===== config.mk =====
export PLATFORM = ihp-sg13g2
export DESIGN_NAME = jump_judge
export DESIGN_NICKNAME = d
export VERILOG_FILES = /design/src/rtl/jump_pkg.sv /design/src/rtl/jump_judge_sync_edge.sv /design/src/rtl/jump_judge.sv
export SDC_FILE = /design/constraint.sdc
export NUM_CORES = 1
export LEC_CHECK = 0
export BUFFER_PORTS_ARGS = -buffer_cell sg13g2_buf_1
export CAP_MARGIN = 20
export CORE_ASPECT_RATIO = 0.7
export CORE_UTILIZATION = 30
export DETAILED_ROUTE_END_ITERATION = 12
export REMOVE_ABC_BUFFERS = 1
export SETUP_SLACK_MARGIN = 0.02
export SLEW_MARGIN = 20
export SYNTH_ARGS = -nofsm -noshare
export SYNTH_HDL_FRONTEND = slang
export SYNTH_SLANG_ARGS = --single-unit

===== constraint.sdc =====
create_clock -name clk -period 1.9 [get_ports clk]
set_input_delay 0.285 -clock clk [delete_from_list [all_inputs] [get_ports clk]]
set_output_delay 0.285 -clock clk [all_outputs]
set_load 0.01 [all_outputs]

===== src/rtl/jump_pkg.sv =====
// jump_pkg: shared types and defaults for the jump_judge game controller.
package jump_pkg;

  typedef enum logic [2:0] {
    IDLE,
    LOAD,
    PLAY,
    SETTLE,
    WIN,
    LOSE
  } state_t;

  localparam logic DIR_LEFT  = 1'b0;
  localparam logic DIR_RIGHT = 1'b1;

  localparam int DEFAULT_COURSE_LEN     = 33;
  localparam int DEFAULT_MAX_MISSES     = 3;
  localparam int DEFAULT_TIMEOUT_CYCLES = 50_000_000;

endpackage


===== src/rtl/jump_judge_sync_edge.sv =====
// sync_edge: brings an asynchronous level into the clk domain through two
// flops and flags its rising edge for exactly one cycle.
module sync_edge
  import jump_pkg::*;
(
  input  logic clk,
  input  logic reset_n,
  input  logic din,
  output logic rise
);

  logic sync1;
  logic sync2;
  logic prev;

  // Two-flop synchronizer followed by a previous-value flop for edge detection
  always_ff @(posedge clk or negedge reset_n) begin
    if (!reset_n) begin
      sync1 <= 1'b0;
      sync2 <= 1'b0;
      prev  <= 1'b0;
    end else begin
      sync1 <= din;
      sync2 <= sync1;
      prev  <= sync2;
    end
  end

  assign rise = sync2 & ~prev;

endmodule


===== src/rtl/jump_judge.sv =====
// jump_judge: judges left/right key presses against the box direction coming
// out of the course shift register, drives its load/advance strobes and keeps
// the step and miss score. Defining JUMP_TIMEOUT_EN adds a per-step time limit
// of TIMEOUT_CYCLES clocks that counts as a miss when it runs out.
module jump_judge
  import jump_pkg::*;
#(
  parameter int COURSE_LEN     = DEFAULT_COURSE_LEN,
  parameter int MAX_MISSES     = DEFAULT_MAX_MISSES,
  parameter int TIMEOUT_CYCLES = DEFAULT_TIMEOUT_CYCLES
) (
  input  logic       clk,
  input  logic       reset_n,
  input  logic       start,
  input  logic       key_left,
  input  logic       key_right,
  input  logic       box_dir,
  output logic       load_n,
  output logic       advance,
  output logic [5:0] steps,
  output logic [1:0] misses,
  output logic       playing,
  output logic       win,
  output logic       lose
);

  localparam logic [5:0] STEPS_MAX  = 6'(COURSE_LEN);
  localparam logic [1:0] MISSES_MAX = 2'(MAX_MISSES);

  state_t     state;
  state_t     state_next;
  logic [5:0] steps_next;
  logic [1:0] misses_next;
  logic       advance_next;
  logic       hit;
  logic       miss;
  logic       left_evt;
  logic       right_evt;
  logic       start_evt;
  logic       timeout_evt;
  logic       pressed_dir;
  logic [6:0] steps_inc;
  logic [2:0] misses_inc;

  sync_edge u_sync_left (
    .clk     (clk),
    .reset_n (reset_n),
    .din     (key_left),
    .rise    (left_evt)
  );

  sync_edge u_sync_right (
    .clk     (clk),
    .reset_n (reset_n),
    .din     (key_right),
    .rise    (right_evt)
  );

  sync_edge u_sync_start (
    .clk     (clk),
    .reset_n (reset_n),
    .din     (start),
    .rise    (start_evt)
  );

  assign pressed_dir = right_evt ? DIR_RIGHT : DIR_LEFT;
  assign steps_inc   = 7'(steps) + 7'd1;
  assign misses_inc  = 3'(misses) + 3'd1;

`ifdef JUMP_TIMEOUT_EN
  localparam int TIMER_W = (TIMEOUT_CYCLES > 2) ? $clog2(TIMEOUT_CYCLES) : 1;
  localparam logic [TIMER_W-1:0] TIMER_RELOAD = TIMER_W'(TIMEOUT_CYCLES - 1);

  logic               key_evt;
  logic [TIMER_W-1:0] timer;

  assign key_evt = left_evt | right_evt;

  // Per-step countdown: parked at reload outside PLAY, restarted by any key or expiry
  always_ff @(posedge clk or negedge reset_n) begin
    if (!reset_n) begin
      timer <= TIMER_RELOAD;
    end else if ((state != PLAY) || key_evt || (timer == '0)) begin
      timer <= TIMER_RELOAD;
    end else begin
      timer <= timer - TIMER_W'(1);
    end
  end

  assign timeout_evt = (state == PLAY) && (timer == '0);
`else
  logic unused_timeout;
  assign unused_timeout = ^TIMEOUT_CYCLES;
  assign timeout_evt    = 1'b0;
`endif

  // State, score and advance strobe registers
  always_ff @(posedge clk or negedge reset_n) begin
    if (!reset_n) begin
      state   <= IDLE;
      steps   <= '0;
      misses  <= '0;
      advance <= 1'b0;
    end else begin
      state   <= state_next;
      steps   <= steps_next;
      misses  <= misses_next;
      advance <= advance_next;
    end
  end

  // Game sequencing and judging of key events against the current box
  always_comb begin
    state_next   = state;
    steps_next   = steps;
    misses_next  = misses;
    advance_next = 1'b0;
    hit          = 1'b0;
    miss         = 1'b0;
    case (state)
      IDLE: begin
        if (start_evt) state_next = LOAD;
      end
      LOAD: begin
        steps_next  = '0;
        misses_next = '0;
        state_next  = PLAY;
      end
      PLAY: begin
        if (start_evt) begin
          state_next = LOAD;
        end else if (left_evt && right_evt) begin
          miss = 1'b1;
        end else if (left_evt || right_evt) begin
          if (pressed_dir == box_dir) hit = 1'b1;
          else                        miss = 1'b1;
        end else if (timeout_evt) begin
          miss = 1'b1;
        end
        if (hit) begin
          advance_next = 1'b1;
          if (steps_inc >= {1'b0, STEPS_MAX}) begin
            steps_next = STEPS_MAX;
            state_next = WIN;
          end else begin
            steps_next = steps_inc[5:0];
            state_next = SETTLE;
          end
        end
        if (miss) begin
          if (misses_inc >= {1'b0, MISSES_MAX}) begin
            misses_next = MISSES_MAX;
            state_next  = LOSE;
          end else begin
            misses_next = misses_inc[1:0];
          end
        end
      end
      SETTLE: begin
        state_next = start_evt ? LOAD : PLAY;
      end
      WIN, LOSE: begin
        if (start_evt) state_next = LOAD;
      end
      default: begin
        state_next = IDLE;
      end
    endcase
  end

  assign load_n  = (state != LOAD);
  assign playing = (state == PLAY) || (state == SETTLE);
  assign win     = (state == WIN);
  assign lose    = (state == LOSE);

endmodule


## After elaboration in Yosys (flattened, before gate mapping)

Cells that the tools add are included.

| operators by class | value |
|---|---|
| bitwise logic cells | 6 |
| add/subtract/negate cells | 2 |
| reduce and logical (&&, ||, !) cells | 8 |
| muxes and demuxes | 26 |
| equal/unequal tests | 9 |
| $lt $le $gt $ge | 2 |

Operators by type and width:

| operator | count |
|---|---|
| $mux W3 | 5 |
| $mux W1 | 13 |
| $mux W6 | 2 |
| $pmux W3 S4 | 1 |
| $pmux W6 S2 | 1 |
| $add A6 B1 Y7 const B | 1 |
| $ge A7 B6 Y1 const B | 1 |
| $eq A3 B2 Y1 const B | 2 |
| $eq A3 B3 Y1 const B | 2 |
| $mux W2 | 3 |
| $ne A2 B2 Y1 const B | 2 |
| $pmux W2 S2 | 1 |
| $reduce_and A2 Y1 | 2 |
| $add A2 B1 Y3 const B | 1 |
| $and A1 B1 Y1 | 3 |
| $eq A3 B1 Y1 const B | 1 |
| $ge A3 B2 Y1 const B | 1 |
| $logic_not A3 Y1 | 1 |
| $ne A3 B1 Y1 const B | 1 |
| $not A1 Y1 | 3 |
| $reduce_or A3 Y1 | 1 |
| $logic_or A1 B1 Y1 | 2 |
| $reduce_bool A2 Y1 | 1 |
| $eq A1 B1 Y1 | 1 |
| $logic_and A1 B1 Y1 | 1 |

| word-level totals | value |
|---|---|
| output and inout port bits | 13 |
| input port bits | 6 |
| register bits | 21 |

## Longest topological paths before layout

Gate-level depths: netlist (run 1).

| depth | value |
|---|---|
| word-level depth | 13 |
| mapped depth | 5 |
| mapped depth without buffers | 5 |

## Hierarchy

Synthesis (run 1) repeated with hierarchy kept, for this count alone.

| second synthesis, totals | value |
|---|---|
| cell total of the unflattened synthesis | 100 |
| area total of the unflattened synthesis | 1796.1 µm² |

Modules (own cells, without submodules):

| module | cells an instance | area each (µm²) | sequential area each (µm²) | times used |
|---|---|---|---|---|
| jump_judge | 88 | 1317.1 | 587.9 | 1 |
| sync_edge | 4 | 159.7 | 147.0 | 3 |

## Worst setup path after synthesis (run 1)

OpenSTA, ideal clock, no wires.

| timing path | value |
|---|---|
| kind | reg2reg |
| from | register state[2] |
| to | register steps[4] |
| data arrival time | 0.811 ns |
| setup time | 0.117 ns |
| stages on the path, launching flop included | 6 |
| setup slack | 0.972 ns |
| period minus slack after synthesis | 0.928 ns |
| path through | dfrbpq_1 nand2b_2 or3_1 or4_1 o21ai_1 a21o_1 |

| on the way | value |
|---|---|
| word-level cells in the longest chain between the ends | 3 |

Ends and longest elaborated chain:

| item | RTL line | source |
|---|---|---|
| from (decl) | jump_judge.sv:30 | `state_t state;` |
| from (signal assigned) | jump_judge.sv:105 | `state <= state_next;` |
| $eq A3 B2 Y1 or $eq A3 B1 Y1 (tied branches) | jump_judge.sv:120 | `case (state)` |
| $ne A2 B2 Y1 (no line) or $reduce_bool A2 Y1 (tied branches) | - |  |
| $reduce_and A2 Y1 (no line) | - |  |
| to (signal assigned) | jump_judge.sv:106 | `steps <= steps_next;` |
| to (decl) | jump_judge.sv:20 | `output logic [5:0] steps,` |

Parallel ways exist; a longest one is shown, timed or not.
A chain may end at the register's enable or synchronous reset.

## Worst setup path after layout (run 1)

| timing path | value |
|---|---|
| from | register state[0] |
| to | output port load_n |

| on the way | value |
|---|---|
| word-level cells in the longest chain between the ends | 1 |

Ends and longest elaborated chain:

| item | RTL line | source |
|---|---|---|
| $ne A3 B1 Y1 | jump_judge.sv:171 | `assign load_n = (state != LOAD);` |
| to (decl) | jump_judge.sv:18 | `output logic load_n,` |

Every way passes these cells.

==> run summary, run 1 <==
Outcome = complete, no violations
P_leak = 227 nW
Worst-Skew Late Latency = 0.19 ns
Synth top area cells = dfrbpq_1, a21oi_1, nand3_1, o21ai_1, a21o_1
Hold Path Class = input pin to flop
Avg Inst Size Synth = 18.5 sq um
Period utilization = 63.7%
Worst slew margin = 87.0%
Power consumption = 1.28 mW
Clock skew = 0.00237 ns
Synthesis-to-layout area growth = 13.9%
Post-CTS Resized = 0
Overall Global Routing Usage = 3.99%
Synth unique cells = 24
Final Net Count = 128
RSZ-0062 raised after global routing = false
Final Hold Vio Count = 0
Metal2 Routed Length = 1.58 mm
Drt pass-1 iters = 4
Core Box Area = 0.00549 sq mm
Num tapcells = 0
Post-route setup TNS = 0 ns
Pre-CTS WS = 0.833 ns
Mapped Area = 0.00174 sq mm
Number of buffers created by CTS = 5
Top Ports = 19
Crit Path Max Fanout = 5
Largest net degree at the start of global routing = 9
CTS tree = done
Vias per cell = 6.50
Starting DRT DRC Count = 67
Post-CTS Setup Bufs = 0
Max_cap viols = 0
Starting Density = 31.7%
Die Y = 98.7 um
Residual DRC = 0
Placed cells = 115
Clk buf depth = 2
H-Tree Level Count = 2
Metal4 WL = 127 um
Final Non-Filler Cells = 123
Sinks on the clock net = 21
Seq/Total Area, Yosys = 59.2%
Worst-path clk slew = 0.04 ns
Routed WL = 3.30 mm
Worst Path Arrival = 0.92 ns
First-pass GRT wire length = 5.44 mm
Top cell type by total area after synthesis = dfrbpq_1
Fmax = 827 MHz
Antenna Violating Nets Remaining = 0
Initial antenna violation count = 0
Hpwl dp = 2.49 mm
WS Path Type = flop to output port
Cells after Synth = 94
Worst setup margin = 0.690 ns
Via count = 800
Worst-Margin Slew = 0.327 ns
Vias in the first global route = 845
Max-fanout violation count = 0
Synth Register Bits = 21
Ys flop type = dfrbpq_1
CP Launch Type = flop
Antenna Cells = 0
Setup crit end kind = output port
Post-synth top area share = 59.2%
GP Congestion = 0.468
CTS root buffer = buf_4
Global route overflow = 0
Die Span X = 126 um
Fin. max-slew vios = 0
Minimum clock period = 1.21 ns
Port bufs = 18
Die area = 0.0124 sq mm
Final setup vio count = 0
Hold buffers post-CTS = 0
WP data required = 1.62 ns
# rows = 16
Metal3 WL = 1.59 mm
WL/cell = 26.9 um
Share of layout cells above drive strength 1 = 8.13%
Pwr dens = 645 mW/mm^2
Peak supply drop = 0.00517 V
Yosys warns = 1
[registers in the layout, summed over array words and instances (netlist names)]
register and cells:
state 3, u_sync_start.sync1 1, u_sync_left.sync1 1, u_sync_start.prev 1, u_sync_start.sync2 1, steps 6
u_sync_left.sync2 1, u_sync_right.sync2 1, u_sync_right.prev 1, u_sync_left.prev 1, advance 1, u_sync_right.sync1 1
misses 2
[metal layers]
metal,global-route usage [%],up-vias,share of wire (%)
Metal2,9.58,369,48
Metal4,0.277,0,3.8
Metal1,-,408,-
Metal3,6.55,23,48
Metal5,0,-,0
[worst max-delay path, cell delays in order (launching register included)]
cell      delay, ns
dfrbpq_1       0.22
inv_1          0.07
nor3_1         0.09
buf_1          0.16
inv_1          0.09
buf_1          0.10
[layout make-up]
type                            count  area, sq um
Inverter                            6         32.7
Sequential cell                    21         1030
Multi-Input combinational cell     67          677
Fill cell                         353         3510
Clock buffer                        5         72.6
Clock inverter                      3         16.3
Timing Repair Buffer               21          152
[final timing paths]
check	from	to	slack, ns	cells past startpoint
min in group asynchronous	reset_n	state[0]$_DFF_PN0_	0.44	1
max in group asynchronous	reset_n	u_sync_left.sync1$_DFF_PN0_	1.18	2
worst max register to register	state[1]$_DFF_PN0_	steps[0]$_DFFE_PN0P_	0.81	5
worst min-delay path	key_right	u_sync_right.sync1$_DFF_PN0_	0.17	1
worst min register to register	u_sync_right.sync1$_DFF_PN0_	u_sync_right.sync2$_DFF_PN0_	0.20	0
worst max-delay path	state[0]$_DFF_PN0_	load_n	0.69	5
[cell families (layout without fill, tap and decap cells)]
kind of cell / Yosys count / after routing / synth area share [%]
AND/OR/NAND/NOR: 43 / 43 / 24.0
AO/OA/AOI/OAI: 23 / 23 / 13.9
flip-flops: 21 / 21 / 59.2
buffers and inverters: 6 / 35 / 1.88
multiplexers: 1 / 1 / 1.04
[cells in the mapped netlist (2+ instances only)]
| master | instances |
|---|---|
| nor2b_2 | 2 |
| dfrbpq_1 | 21 |
| a21o_1 | 4 |
| nand2_1 | 5 |
| nand4_1 | 3 |
| inv_1 | 6 |
| nand2b_1 | 3 |
| a21oi_1 | 9 |
| or4_1 | 2 |
| or3_1 | 2 |
| nor2_1 | 6 |
| and2_1 | 3 |
| o21ai_1 | 6 |
| nand3_1 | 8 |
| nor2b_1 | 3 |
| nor3_1 | 2 |
| a221oi_1 | 2 |
[through the flow]
| stage | util, % | hold WS [ns] | area, sq um |
|---|---|---|---|
| CTS | 36.1 | 0.169 | 1980 |
| finish | 36.1 | 0.173 | 1980 |
| detailed placement | 34.5 | 0.184 | 1890 |
| global route | 36.1 | 0.158 | 1980 |
| global placement | 34.5 | 0.185 | 1890 |
| floorplan | - | 0.184 | 1740 |
[report_power, final]
group | switching (mW) | internal, mW
Combinational | 0.161 | 0.108
Sequential | 0.0795 | 0.728
Clock | 0.0976 | 0.102
Total | 0.338 | 0.938
[placed cells by master, fill, tap and decap left out]
cell type / n
nor3_1: 2
buf_1: 21
or4_1: 2
nand2b_2: 1
and4_1: 1
a21oi_1: 9
nand3_1: 8
nor2_2: 1
buf_4: 5
nor2b_1: 3
a22oi_1: 1
nand4_1: 3
and3_1: 1
o21ai_1: 6
nand2_1: 5
nor2_1: 6
mux2_1: 1
and2_1: 3
dfrbpq_1: 21
inv_1: 9
or3_1: 2
nor2b_2: 2
a21oi_2: 1
a221oi_1: 2
a21o_1: 4
nand2b_1: 3
(Power assumes the default switching activity.)
==> inputs of run 2 (changes only) <==
- ABC_AREA: default -> 1
- clock period: 1.9 -> 1 ns (I/O delays scaled with it)
==> run 2 against run 1 <==
Cell area grew 15%. Sequential cell count unchanged. Area after synthesis up 3.3%. Non-clock buffer count up 23. Global-route usage shrank 0.18 points. Utilization up 4.9 points. Clock power rose by 93%. Final cell count is 34% higher. Wire length barely moved. Sequential share of layout area is 6.5 points lower. Via count is 6.8% higher.
==> run summary, run 2 <==
WP data required = 1.06 ns
Drt pass-1 iters = 4
WS Path Type = flop to flop
CTS tree = done
Final setup vio count = 0
Worst-path clk slew = 0.04 ns
WHS Endpoint = u_sync_start.sync1$_DFF_PN0_
CTS root buffer = buf_4
Worst-Skew Late Latency = 0.19 ns
RSZ-0062 raised after global routing = true
Fin. max-slew vios = 0
Die area = 0.0127 sq mm
Max_cap viols = 0
Area occupied by multi-input gates = 686 sq um
Peak supply drop = 0.0105 V
Ys flop type = dfrbpq_1
Global route overflow = 0
Sinks on the clock net = 21
Share of layout cells above drive strength 1 = 24.8%
Initial antenna violation count = 0
Antenna Violating Nets Remaining = 0
Critical register-to-register path endpoint = steps[3]$_DFFE_PN0P_
Overall Global Routing Usage = 3.81%
Pwr dens = 1060 mW/mm^2
Largest reg by FF count = steps
Hold path startpoint = start
P_leak = 211 nW
Largest registers = steps (6), state (3), misses (2)
Hold buffers post-CTS = 0
Most frequent cells in the layout = buf_1, nand2_1, inv_1
Post-synth top area share = 57.3%
Crit Path Max Fanout = 7
Worst r2r path cells = 8
Gr busiest metal = Metal2
Num tapcells = 0
Top cells by count, synth = nand2_1, dfrbpq_1, inv_1
Worst slew margin = 93.7%
Port bufs = 18
Die Span X = 127 um
Hold Path Class = input pin to flop
Fill cell count = 370
Max-fanout violation count = 0
Metal3 Usage GRT = 5.29%
Metal4 Usage GRT = 0.232%
Starting DRT DRC Count = 83
WL/cell = 20.0 um
GP Congestion = 0.446
First-pass GRT wire length = 4.95 mm
Residual DRC = 0
Worst-Margin Slew = 0.158 ns
Seq/Total Area, Yosys = 57.3%
Worst setup margin = 0.0340 ns
Die Y = 99.7 um
Clock skew = 0.00175 ns
Core Box Area = 0.00557 sq mm
Routed WL = 3.31 mm
Setup crit end kind = flop
Synthesis-to-layout area growth = 27.2%
Hpwl dp = 2.46 mm
Reg2reg setup slack = 0.03 ns
Mapped Area = 0.00180 sq mm
Starting Density = 32.2%
Outcome = complete, no violations
H-Tree Level Count = 2
Pre-CTS WS = -0.00452 ns
Top cell type by total area after synthesis = dfrbpq_1
Synth unique cells = 18
Avg Inst Size Synth = 15.8 sq um
Fmax = 1040 MHz
Vias in the first global route = 813
Worst hold stages = 1
Number of buffers created by CTS = 5
Period utilization = 96.6%
Final Hold Vio Count = 0
Yosys warns = 1
Grt Metal2 use = 10.5%
Critical R2R Launch = u_sync_right.prev$_DFF_PN0_
Vias per cell = 5.18
Largest register FFs = 6
Final core utilization = 41.0%
Antenna Cells = 0
Clk buf depth = 2
Synth Register Bits = 21
Synth top area cells = dfrbpq_1, nand2_1, o21ai_1, inv_1, nor2_1
# rows = 16
Cells after Synth = 114
Via count = 854
CP Launch Type = flop
Final Net Count = 170
Sequential Area = 0.00104 sq mm
Top Ports = 19
Minimum clock period = 0.966 ns
Largest net degree at the start of global routing = 9
Cell with the most instances after synthesis = nand2_1
Worst Path Arrival = 1.03 ns
Most common cell after layout, fill and taps aside = buf_1
==> run 2: changes by cell type in the layout (fill, tap and decap cells not counted), moves of 4 or more <==
cell      previous run  this run
o21ai_1              6        13
inv_1                9        17
a21oi_1              9         5
dfrbpq_1            21        16
nand2_2              0        11
buf_1               21        37
nand2_1              5        19
a21o_1               4         0
dfrbpq_2             0         5
buf_2                0         5
==> run 2: where the power goes <==
| group | total [mW] | internal (mW) | switching, mW |
|---|---|---|---|
| sequential | 1.35 | 1.29 | 0.0634 |
| clock | 0.384 | 0.193 | 0.190 |
| combinational | 0.693 | 0.307 | 0.387 |
| total | 2.43 | 1.79 | 0.641 |
==> run 2: kinds of logic (layout without fill, tap and decap cells) <==
logic type,after synthesis,in the layout,share of synthesized area [%]
flops,21,21,57.3
compound gates,19,19,9.60
xor+xnor,2,2,1.62
buf+inv,20,71,7.37
simple gates,52,52,24.1
==> run 2: how the worst max path moves through the flow <==
stage / from / to / cells past startpoint
after CTS: state[0]$_DFF_PN0_ / load_n / 5
after floorplan: u_sync_left.prev$_DFF_PN0_ / steps[0]$_DFFE_PN0P_ / 8
after global routing: u_sync_left.prev$_DFF_PN0_ / steps[2]$_DFFE_PN0P_ / 9
final: u_sync_right.prev$_DFF_PN0_ / steps[3]$_DFFE_PN0P_ / 8
after global placement: box_dir / steps[2]$_DFFE_PN0P_ / 9
after detailed placement: box_dir / steps[3]$_DFFE_PN0P_ / 9
==> run 2: timing repair <==
| action | in CTS | in global routing |
|---|---|---|
| setup endpoints to repair | 3 | 10 |
| pin swaps | 2 | 7 |
| setup buffers | 1 | 14 |
| gates resized for setup | 6 | 16 |
==> run 2: critical path, cell delays in order, from the launching register on <==
cell      delay [ns]
dfrbpq_1        0.18
inv_2           0.03
nand2_2         0.07
nand2_2         0.06
nand3_1         0.11
o21ai_1         0.14
buf_2           0.15
nand2_1         0.06
o21ai_1         0.04
==> run 2: stage by stage <==
stage	cell area [sq um]	total power, mW	setup TNS [ns]	hold slack, ns	std cells
finish	2280	2.43	0	0.0351	165
CTS	2120	2.28	0	0.0294	151
detailed placement	2000	1.87	-0.00452	0.184	142
global placement	2000	1.85	0	0.184	142
global route	2280	2.57	-0.332	0.0132	165
floorplan	1780	1.65	-0.281	0.182	113
==> run 2: cell type report <==
class                      instances  share of cell area (%)
sequential                        21                    45.4
clock inverter                     3                   0.715
multi-input combinational         73                    30.0
clock buffer                       5                    3.18
inverter                          19                    5.24
timing repair buffer              44                    15.4
==> run 2: metal layers <==
metal   vias up  wire length (um)
Metal5        -                 0
Metal3       10              1320
Metal4        0                65
Metal1      480                 -
Metal2      364              1920
==> inputs of run 3 (changes only) <==
- clock period: 1 -> 1.1 ns (I/O delays scaled with it)
==> run 3 against run 2 <==
First-iteration DRC count decreased by 60%. Worst setup slack improved by 0.089 ns. Clock skew increased by 0.00061 ns.
==> run summary, run 3 (synthesized netlist as in run 2, its figures left out) <==
Logic pwr share = 24.1%
Fin. max-slew vios = 0
RSZ-0062 raised after global routing = true
Worst-path clk slew = 0.04 ns
Largest registers = steps (6), state (3), misses (2)
Number of buffers created by CTS = 5
Worst-Skew Late Latency = 0.18 ns
Core Box Area = 0.00557 sq mm
WP data required = 1.16 ns
Period utilization = 88.8%
Vias in the first global route = 893
Final Net Count = 156
Starting Density = 32.2%
WL/cell = 20.5 um
Sw power = 538 uW
# rows = 16
Max_cap viols = 0
Minimum clock period = 0.977 ns
Worst setup margin = 0.123 ns
Initial antenna violation count = 0
Worst slew margin = 91.6%
Largest register FFs = 6
Critical path buffer and inverter count = 1
Routed WL = 3.10 mm
Antenna Cells = 0
Pre-CTS WS = 0.0583 ns
Setup crit end kind = flop
Antenna Violating Nets Remaining = 0
Final core utilization = 38.3%
CP Launch Type = flop
Largest reg by FF count = steps
Vias per cell = 5.50
Share of layout cells above drive strength 1 = 20.5%
Final Hold Vio Count = 0
Clock power share = 16.5%
Die Y = 99.7 um
Residual DRC = 0
Sw frac = 26.0%
Fmax = 1020 MHz
CP max stage delay = 0.24 ns
Clock skew = 0.00236 ns
Overall Global Routing Usage = 3.78%
Worst Path Arrival = 1.04 ns
Largest net degree at the start of global routing = 9
Most frequent cells in the layout = buf_1, nand2_1, inv_1, dfrbpq_1, o21ai_1
Peak supply drop = 0.00840 V
Slowest CP cell = dfrbpq_1
Outcome = complete, no violations
Max-fanout violation count = 0
Crit Path Max Fanout = 6
GP Congestion = 0.449
Die area = 0.0127 sq mm
Top Ports = 19
Num tapcells = 0
Most common cell after layout, fill and taps aside = buf_1
Port bufs = 18
H-Tree Level Count = 2
CP Cell Sequence = nor3_2, buf_2, nand3_1, nand2b_1, nor2_1, a21oi_1
Synthesis-to-layout area growth = 18.8%
Via count = 830
Hold Path Class = input pin to flop
Die Span X = 127 um
Sinks on the clock net = 21
First-pass GRT wire length = 5.24 mm
Drt pass-1 iters = 4
CTS root buffer = buf_4
Pwr dens = 970 mW/mm^2
CTS tree = done
Clk buf depth = 2
Post-route setup TNS = 0 ns
Hpwl dp = 2.40 mm
Int Pwr = 1.53 mW
Critical path's top delay family = simple AND/OR/NAND/NOR gates
P_leak = 224 nW
Global route overflow = 0
Worst-Margin Slew = 0.210 ns
WS Path Type = flop to flop
Flop pwr share = 59.4%
Starting DRT DRC Count = 33
Final setup vio count = 0
-- run 3: cell count changes in the layout (fill, tap and decap cells not counted), moves of 2 or more --
cell and change:
dfrbpq_1 +2, nor2_1 +2, buf_1 -12, nor2_2 -2, dfrbpq_2 -2
-- run 3: stage by stage --
step	cell area, sq um	instances	hold slack (ns)	power (mW)
5_1_grt	2130	151	0.0365	2.19
4_1_cts	2070	148	0.0479	2.02
3_5_place_dp	1980	140	0.184	1.67
3_3_place_gp	1980	140	0.184	1.66
2_1_floorplan	1780	113	0.184	1.50
6_report	2130	151	0.0553	2.07
-- run 3: what timing repair did --
action,4_1_cts,5_1_grt
hold buffers,0,0
pin swaps,0,2
setup buffers,0,3
endpoints found under the setup margin,1,8
resized for setup,1,14
-- run 3: worst reg2reg max path: stages (launching register included) --
cell	delay [ns]
dfrbpq_1	0.24
nor3_2	0.14
buf_2	0.13
nand3_1	0.12
nand2b_1	0.13
nor2_1	0.07
a21oi_1	0.04
-- run 3: final cells by class --
class	count	area (sq um)
clock buffers	5	72.6
repair buffers	30	232
fillers	349	3440
multi-input cells	73	660
inverters	19	118
flip-flops and latches	21	1030
clock inverters	3	16.3
-- run 3: worst paths after layout --
check | to | cells after the start | start | slack, ns
worst max-delay path | misses[0]$_DFFE_PN0P_ | 6 | state[2]$_DFF_PN0_ | 0.12
worst min-delay path | u_sync_right.sync1$_DFF_PN0_ | 1 | key_right | 0.06
min in group asynchronous | u_sync_right.sync1$_DFF_PN0_ | 1 | reset_n | 0.27
max in group asynchronous | steps[2]$_DFFE_PN0P_ | 2 | reset_n | 0.55
worst max register to register | misses[0]$_DFFE_PN0P_ | 6 | state[2]$_DFF_PN0_ | 0.12
worst min register to register | u_sync_right.sync2$_DFF_PN0_ | 0 | u_sync_right.sync1$_DFF_PN0_ | 0.20
-- run 3: power by group through the flow --
stage          Combinational (mW)  Sequential [mW]  Clock (mW)
5_1_grt                     0.568             1.24       0.388
2_1_floorplan               0.263             1.23           0
3_3_place_gp                0.429             1.23           0
3_5_place_dp                0.440             1.24           0
4_1_cts                     0.446             1.22       0.354
6_report                    0.498             1.23       0.342
-- run 3: per-layer routing --
layer	global-route usage, %	wire length [um]	up-vias
Metal4	0	94	0
Metal1	-	-	450
Metal3	5.97	1340	17
Metal2	9.64	1660	363
Metal5	0	0	-
